### src/rtl/bcd_pkg.sv
// Shared BCD digit width, limits and single-digit arithmetic helpers.
// Used by the digit cell and the scanning counter top.
package bcd_pkg;

  localparam int         BCD_W   = 4;
  localparam logic [3:0] BCD_MAX = 4'd9;

  // Returns {carry_out, next_digit}; a digit at 9 rolls to 0 with carry.
  function automatic logic [4:0] bcd_inc(input logic [3:0] digit, input logic cin);
    if (!cin)              return {1'b0, digit};
    if (digit >= BCD_MAX)  return {1'b1, 4'd0};
    return {1'b0, digit + 4'd1};
  endfunction

  // Returns {borrow_out, next_digit}; a digit at 0 rolls to 9 with borrow.
  function automatic logic [4:0] bcd_dec(input logic [3:0] digit, input logic bin);
    if (!bin)          return {1'b0, digit};
    if (digit == 4'd0) return {1'b1, BCD_MAX};
    return {1'b0, digit - 4'd1};
  endfunction

  function automatic logic [3:0] bcd_clamp(input logic [3:0] digit);
    return (digit > BCD_MAX) ? BCD_MAX : digit;
  endfunction

endpackage

### src/rtl/bcd_digit_cell.sv
// One BCD digit register with up/down step, carry/borrow chaining, clear and clamped load.
// Latency 1 cycle; cout is combinational so a whole chain ripples within one cycle.
module bcd_digit_cell
  import bcd_pkg::*;
(
  input  logic             clk,
  input  logic             rst,
  input  logic             clear,
  input  logic             load,
  input  logic [BCD_W-1:0] load_dig,
  input  logic             up,
  input  logic             cin,
  output logic [BCD_W-1:0] dig,
  output logic             cout
);

  logic [4:0] nxt;

  always_comb begin
    nxt  = up ? bcd_inc(dig, cin) : bcd_dec(dig, cin);
    cout = nxt[4];
  end

  always_ff @(posedge clk) begin
    if (rst || clear) begin
      dig <= '0;
    end else if (load) begin
      dig <= bcd_clamp(load_dig);
    end else begin
      dig <= nxt[3:0];
    end
  end

endmodule

### src/rtl/bcd_scan_counter.sv
// Multi-digit BCD up/down counter with step prescaler and a time-multiplexed digit scanner.
// bcd/digit_sel lag the scan index and count by one registered cycle.
module bcd_scan_counter
  import bcd_pkg::*;
#(
  parameter int NUM_DIGITS = 4,
  parameter int TICK_DIV   = 50000000,
  parameter int SCAN_DIV   = 50000
) (
  input  logic                        clk,
  input  logic                        rst,
  input  logic                        en,
  input  logic                        up,
  input  logic                        clear,
  input  logic                        load,
  input  logic [BCD_W*NUM_DIGITS-1:0] load_val,
  output logic [BCD_W*NUM_DIGITS-1:0] count,
  output logic [BCD_W-1:0]            bcd,
  output logic [NUM_DIGITS-1:0]       digit_sel,
  output logic                        wrap
);

  localparam int TW = (TICK_DIV > 1)   ? $clog2(TICK_DIV)   : 1;
  localparam int SW = (SCAN_DIV > 1)   ? $clog2(SCAN_DIV)   : 1;
  localparam int IW = (NUM_DIGITS > 1) ? $clog2(NUM_DIGITS) : 1;

  logic [TW-1:0]       tick_pre;
  logic                tick_tc;
  logic                step;
  logic [NUM_DIGITS:0] chain;
  logic [SW-1:0]       scan_pre;
  logic                scan_tc;
  logic [IW-1:0]       idx;

  // A terminal count coinciding with clear/load is swallowed, not deferred.
  assign tick_tc  = en && (tick_pre == TW'(TICK_DIV - 1));
  assign step     = tick_tc && !clear && !load;
  assign chain[0] = step;

  always_ff @(posedge clk) begin
    if (rst || clear || load) begin
      tick_pre <= '0;
    end else if (en) begin
      tick_pre <= tick_tc ? '0 : tick_pre + 1'b1;
    end
  end

  genvar gi;
  generate
    for (gi = 0; gi < NUM_DIGITS; gi++) begin : g_digit
      bcd_digit_cell u_cell (
        .clk      (clk),
        .rst      (rst),
        .clear    (clear),
        .load     (load),
        .load_dig (load_val[gi*BCD_W +: BCD_W]),
        .up       (up),
        .cin      (chain[gi]),
        .dig      (count[gi*BCD_W +: BCD_W]),
        .cout     (chain[gi+1])
      );
    end
  endgenerate

  // Carry/borrow out of the top digit only exists on a step, so it marks rollover.
  always_ff @(posedge clk) begin
    if (rst || clear || load) begin
      wrap <= 1'b0;
    end else begin
      wrap <= chain[NUM_DIGITS];
    end
  end

  assign scan_tc = (scan_pre == SW'(SCAN_DIV - 1));

  always_ff @(posedge clk) begin
    if (rst) begin
      scan_pre  <= '0;
      idx       <= '0;
      bcd       <= '0;
      digit_sel <= NUM_DIGITS'(1);
    end else begin
      scan_pre  <= scan_tc ? '0 : scan_pre + 1'b1;
      if (scan_tc) begin
        idx <= (idx == IW'(NUM_DIGITS - 1)) ? '0 : idx + 1'b1;
      end
      bcd       <= count[int'(idx)*BCD_W +: BCD_W];
      digit_sel <= NUM_DIGITS'(1) << idx;
    end
  end

endmodule

### config.mk
export PLATFORM = ihp-sg13g2
export DESIGN_NAME = bcd_scan_counter
export DESIGN_NICKNAME = d
export VERILOG_FILES = /design/src/rtl/bcd_pkg.sv /design/src/rtl/bcd_digit_cell.sv /design/src/rtl/bcd_scan_counter.sv
export SDC_FILE = /design/constraint.sdc
export NUM_CORES = 1
export LEC_CHECK = 0
export BUFFER_PORTS_ARGS = -buffer_cell sg13g2_buf_2
export CAP_MARGIN = 10
export CORE_UTILIZATION = 50
export CTS_BUF_LIST = sg13g2_buf_4 sg13g2_buf_8
export CTS_CLUSTER_DIAMETER = 30
export DETAILED_ROUTE_END_ITERATION = 10
export PLACE_DENSITY = 0.74
export SYNTH_ARGS = -nofsm -noshare
export SYNTH_HDL_FRONTEND = slang
export SYNTH_SLANG_ARGS = --single-unit
### constraint.sdc
create_clock -name clk -period 2.08 [get_ports clk]
set_input_delay 0.104 -clock clk [delete_from_list [all_inputs] [get_ports clk]]
set_output_delay 0.104 -clock clk [all_outputs]
set_load 0.005 [all_outputs]
### After elaboration in Yosys (flattened, before gate mapping)

Cells that the tools add are included.

* memories kept: 0
* ROM bits: 0
* memory bits (writable): 0
* bits in latches: 0
* output and inout port bits: 25
* register bits: 69

* muxes and demuxes: 58
* reduce and logical (&&, ||, !) cells: 12
* bitwise logic cells: 0
* add/sub/neg operators: 11
* equal/unequal tests: 3
* order comparisons: 8
* multipliers: 0
* shift-type cells: 2
* divide/modulo/power cells: 0

Operators with widths (number)
* 5-bit two-way mux: 32
* 4-bit two-way mux: 8
* 26-bit by 1-bit adder with 26-bit output, second input constant: 1
* 26-bit equality test, second input constant: 1
* 26-bit two-way mux: 1
* 16-bit by 1-bit adder with 16-bit output, second input constant: 1
* 4-bit by 1-bit adder with 4-bit output, second input constant: 4
* 16-bit equality test, second input constant: 1
* 4-bit >= comparator, second input constant: 4
* 4-bit greater-than comparator, second input constant: 4
* 4-bit logical NOT: 4
* 1-bit two-way mux: 16
* 16-bit by 5-bit variable part select with 4-bit output: 1
* 4-bit by 1-bit subtractor with 4-bit output, second input constant: 4
* 1-bit by 2-bit << shifter with 4-bit output, first input constant: 1
* 1-bit logical AND: 3
* 2-bit by 1-bit adder with 2-bit output, second input constant: 1
* 2-bit equality test, second input constant: 1
* 1-bit logical NOT: 2
* 1-bit logical OR: 2
* 2-bit two-way mux: 1
* 2-bit OR reduction: 1

### Logic depth before layout (Yosys ltp)

* word-level depth: 25
* gate-level depth with buffers: 8

### By module

From an unflattened synthesis, not the netlist that was laid out.

* cells, all modules: 470
* area, all modules: 7495.0 µm²

Modules (own cells, without submodules)
* bcd_scan_counter: cells an instance 262, area each 4773.7 µm², instances 1
* bcd_digit_cell: cells an instance 52, area each 680.3 µm², instances 4

### Least setup slack after synthesis

OpenSTA, ideal clock, no wires.

* kind: reg-to-reg
* start point: reg g_digit[0].u_cell.dig[0]
* end point: reg g_digit[2].u_cell.dig[0]
* data arrival time: 1.141 ns
* data required time: 1.961 ns
* path slack: 0.820 ns
* clock period less this slack: 1.260 ns
* buffers on the path: 2
* stages on the path, launching flop included: 9
* path through: dfrbpq_1 > buf_2 > nor3_1 > mux2_2 > and2_1 > nand3_1 > buf_1 > mux2_1 > a21o_1

* cells in the longest elaborated chain, start to end: 11
* elaborated cells between the ends (all ways): 20
* those cells by class: 1 x order compare; 18 x mux; 1 x reduce/logical

Ends and longest elaborated chain
* start: declaration: line bcd_digit_cell.sv:13 `output logic [BCD_W-1:0] dig,`
* start signal: assignment: line bcd_digit_cell.sv:28 `dig <= bcd_clamp(load_dig);`
* start signal: assignment: line bcd_digit_cell.sv:30 `dig <= nxt[3:0];`
* 4-bit >= comparator / 4-bit logical NOT (equally long branches): line bcd_pkg.sv:11, bcd_pkg.sv:18
* 1-bit two-way mux (on tied branches) (2 in series): line bcd_pkg.sv:11, bcd_pkg.sv:18
* 5-bit two-way mux (on tied branches): line bcd_pkg.sv:12, bcd_pkg.sv:19
* 5-bit two-way mux (on tied branches): line bcd_pkg.sv:11, bcd_pkg.sv:18
* 5-bit two-way mux (*): line bcd_digit_cell.sv:20 `nxt = up ? bcd_inc(dig, cin) : bcd_dec(dig, cin);`
* 5-bit two-way mux (on tied branches): line bcd_pkg.sv:18, bcd_pkg.sv:11
* 5-bit two-way mux (*): line bcd_digit_cell.sv:20
* 5-bit two-way mux (on tied branches): line bcd_pkg.sv:18, bcd_pkg.sv:11
* 5-bit two-way mux (*): line bcd_digit_cell.sv:20
* 4-bit two-way mux (*): line bcd_digit_cell.sv:27 `end else if (load) begin`
* end signal: assignment: line bcd_digit_cell.sv:28
* end signal: assignment: line bcd_digit_cell.sv:30
* end: declaration: line bcd_digit_cell.sv:13

Mark *: on every way between the ends. The rest lies on a longest branch, timed or not. The select of a mux whose other input is x is not followed.
A chain may end at the register's enable or synchronous reset.

### Worst setup path in the final report

* start point: reg tick_pre[4]
* end point: reg g_digit[3].u_cell.dig[3]

* cells in the longest elaborated chain, start to end: 13
* elaborated cells between the ends (all ways): 17
* those cells by class: 1 x eq/ne; 13 x mux; 3 x reduce/logical

Ends and longest elaborated chain
* start: declaration: line bcd_scan_counter.sv:27 `logic [TW-1:0] tick_pre;`
* start signal: assignment: line bcd_scan_counter.sv:44 `tick_pre <= tick_tc ? '0 : tick_pre + 1'b1;`
* 26-bit equality test (*): line bcd_scan_counter.sv:36 `assign tick_tc = en && (tick_pre == TW'(TICK_DIV - 1));`
* 1-bit logical AND (*): line bcd_scan_counter.sv:36
* 1-bit logical AND (*) (2 in series): line bcd_scan_counter.sv:37 `assign step = tick_tc && !clear && !load;`
* 5-bit two-way mux (on tied branches): line bcd_pkg.sv:18, bcd_pkg.sv:11
* 5-bit two-way mux (*): line bcd_digit_cell.sv:20
* 5-bit two-way mux (on tied branches): line bcd_pkg.sv:18, bcd_pkg.sv:11
* 5-bit two-way mux (*): line bcd_digit_cell.sv:20
* 5-bit two-way mux (on tied branches): line bcd_pkg.sv:18, bcd_pkg.sv:11
* 5-bit two-way mux (*): line bcd_digit_cell.sv:20
* 5-bit two-way mux (on tied branches): line bcd_pkg.sv:18, bcd_pkg.sv:11
* 5-bit two-way mux (*): line bcd_digit_cell.sv:20
* 4-bit two-way mux (*): line bcd_digit_cell.sv:27
* end signal: assignment: line bcd_digit_cell.sv:28
* end signal: assignment: line bcd_digit_cell.sv:30
* end: declaration: line bcd_digit_cell.sv:13

Mark *: on every way between the ends. The rest lies on a longest branch, timed or not.

==> metrics.md <==
| Metric | Value |
|---|---|
| HPWL Detailed | `10,400 um` |
| Status | `finished with violations` |
| Worst Skew | `12.22 ps` |
| Synthesized area | `0.007619 mm^2` |
| Leakage | `407.9 nW` |
| Wl on Metal2 | `7335 um` |
| Comb pwr share | `5.6%` |
| Yosys reg bits | `69` |
| Commonest non-fill, non-tap cell in the layout | `nor2_1` |
| Crit Path Category | `reg -> reg` |
| Mapped Avg Cell Area | `15.55 um^2` |
| Fmax | `0.5894 GHz` |
| Switch share | `16.59%` |
| Worst-path clk slew | `30 ps` |
| Maxcap violations | `0` |
| Setup TNS | `0 ps` |
| Top layer in use | `Metal4` |
| Register area | `0.003380 mm^2` |
| Residual DRC | `0` |
| Req. time, crit path | `2290 ps` |
| Most frequent cells in the layout | `nor2_1 (76), dfrbpq_1 (69), tiehi (69)` |
| Post-layout min period | `1697 ps` |
| Longest Clk Path Bufs | `2` |
| Metal4 wire len | `249 um` |
| Tap cells | `0` |
| Reg power frac | `61.3%` |
| Area taken by multi-input logic gates | `0.003769 mm^2` |
| Dpl ws | `410.1 ps` |
| Clk Latency, worst-skew pair | `340 ps` |
| Yosys warnings | `1` |
| CP arrival | `1910 ps` |
| Share of cells above drive strength 1 | `10.94%` |
| Setup crit start kind | `register` |
| WL/cell | `21.34 um` |
| Die H | `158.4 um` |
| Total GRT Usage | `7.545%` |
| Core area | `0.01486 mm^2` |
| Number of global-route vias before repair | `3,664` |
| Metal3 wire len | `5883 um` |
| GRT Residual Overflow | `0` |
| CTS tree | `built` |
| Slew Limit Fails | `0` |
| Crit. End Element | `register` |
| Netlist cell types | `35` |
| Internal | `2.478 mW` |
| Vias | `3,574` |
| Antenna Violating Nets Remaining | `0` |
| Die width | `158.4 um` |
| PwrDens | `330.2 mW/mm^2` |
| Max-fanout violation count | `1` |
| R2R Setup Slk | `380 ps` |
| Setup ws final | `383.3 ps` |
| Die area | `0.02510 mm^2` |
| I/O pin total | `47` |
| Final setup vio count | `0` |
| Clock Root Buffer | `buf_4` |
| Tightest Pin Transition | `438.2 ps` |
| Clk sinks | `69` |
| Post-route clock period utilization | `81.57%` |
| Pre-Repair DR Iteration Count | `4` |
| Relative slew slack | `82.52%` |
| First-pass GRT wire length | `22,400 um` |
| Largest net degree at the start of global routing | `17` |
| Non-filler cells, final | `631` |
| CTS Hold Bufs | `11` |
| RSZ-0062 raised after global routing | `no` |
| Post-CTS Setup Inserts | `0` |
| Vias per cell | `5.664` |
| Hold WC Path Type | `in -> reg` |
| Final Hold Vio Count | `0` |
| Worst VDD drop | `6869 uV` |
| Starting DRT DRC Count | `187` |
| P_sw | `493.0 uW` |
| Post-Synthesis Cells | `490` |
| Row Count | `32` |
| Initial antenna violation count | `0` |
| # fillers | `799` |
| Area Overhead vs Synth | `18.12%` |
| # H-tree levels | `4` |
| CTS buffer count | `17` |
| Seq/Total Area, Yosys | `44.37%` |
| Placer congestion estimate | `0.5031` |
| Critical Path Fanout Max | `5` |
| Failing checks | `max-fanout violations` |
| Starting Density | `51.26%` |
| PostCTS Resize Cnt | `0` |
| Routed WL | `13,470 um` |
| Placed Cells | `592` |
| Clock power frac | `33.1%` |
| N_diodes | `0` |
| Final #Nets | `644` |
| Port buffer count | `46` |
## state kept, by name, summed over array words and instances, names as in the netlist
| register | flops |
|---|---|
| bcd | 4 |
| digit_sel | 4 |
| g_digit.u_cell.dig | 16 |
| idx | 2 |
| scan_pre | 16 |
| tick_pre | 26 |
| wrap | 1 |
## layout make-up
type,instances,area share [%]
Clock inverter,11,0.6653
Tie cell,69,5.565
Sequential cell,69,37.56
Clock buffer,17,4.355
Inverter,18,1.089
Multi-Input combinational cell,362,41.87
Timing Repair Buffer,85,8.891
## Yosys cell counts
cell / number / area share (%)
mux2_1: 16 / 3.8
buf_4: 5 / 0.95
and2_1: 18 / 2.1
nand3_1: 23 / 2.7
inv_1: 18 / 1.3
nand2_1: 39 / 3.7
or3_1: 1 / 0.17
nor4_2: 1 / 0.29
nor4_1: 6 / 0.86
mux4_1: 4 / 2.0
xor2_1: 24 / 4.6
nor2b_1: 14 / 1.7
buf_8: 1 / 0.31
nand4_1: 15 / 2.1
nor3_2: 1 / 0.21
mux2_2: 3 / 0.79
xnor2_1: 17 / 3.2
dfrbpq_1: 69 / 44
nand2b_1: 6 / 0.71
a22oi_1: 8 / 1.1
buf_1: 22 / 2.1
or2_1: 7 / 0.83
o21ai_1: 31 / 3.7
nand3b_1: 6 / 1.0
a21oi_1: 17 / 2.0
nor3_1: 12 / 1.4
nor2_2: 1 / 0.14
and3_1: 3 / 0.50
buf_2: 12 / 1.4
a21o_1: 3 / 0.50
and4_1: 3 / 0.57
tiehi: 1 / 0.095
a221oi_1: 6 / 1.1
nor2_1: 76 / 7.2
or4_1: 1 / 0.19
## stage by stage
stage               cell area, um^2  power [mW]  util [%]  hold slack [ps]
finish                         8999       2.972     60.55            19.45
CTS                            8999       2.984     60.55            13.74
detailed placement             8368       1.989     56.30            285.3
global placement               8368       1.985     56.30            289.8
floorplan                      8112       1.941         -            199.6
global route                   8999       3.070     60.55            17.78
## routing by layer
| metal | GRT usage, % | vias up |
|---|---|---|
| Metal1 | - | 1915 |
| Metal2 | 19.24 | 1588 |
| Metal3 | 11.83 | 71 |
| Metal4 | 0 | 0 |
| Metal5 | 0 | - |
## worst max-delay path, cell delays in order, from the launching register on
cell      delay (ps)
dfrbpq_1         200
nand4_1          250
nor3_1           270
and2_1           160
nand4_1          390
mux2_1           220
nor2_1            60
## cells by family after synthesis
kind of cell / count (synthesis) / synth area share, %
AND/OR/NAND/NOR: 233 / 26.55
multiplexers: 23 / 6.597
other: 1 / 0.09526
buffers and inverters: 58 / 6.073
AO/OA/AOI/OAI: 65 / 8.498
XOR/XNOR: 41 / 7.812
flip-flops: 69 / 44.37
## worst paths after layout
check / startpoint / end / cells after the start
worst max register to register: tick_pre[4]$_SDFFE_PP0P_ / g_digit[3].u_cell.dig[3]$_SDFFE_PP0P_ / 6
worst max-delay path: tick_pre[4]$_SDFFE_PP0P_ / g_digit[3].u_cell.dig[3]$_SDFFE_PP0P_ / 6
worst min register to register: scan_pre[0]$_SDFF_PP0_ / scan_pre[0]$_SDFF_PP0_ / 1
worst min-delay path: load_val[0] / g_digit[0].u_cell.dig[0]$_SDFFE_PP0P_ / 3
## power by group through the flow
stage / registers (mW) / logic, mW / clock network (mW)
after detailed placement: 1.84 / 0.149 / 0
after global placement: 1.84 / 0.146 / 0
after floorplan: 1.83 / 0.106 / 0
after CTS: 1.82 / 0.163 / 1.00
final: 1.82 / 0.166 / 0.985
after global routing: 1.82 / 0.186 / 1.06
No activity file was read; power rests on OpenSTA's default activity.
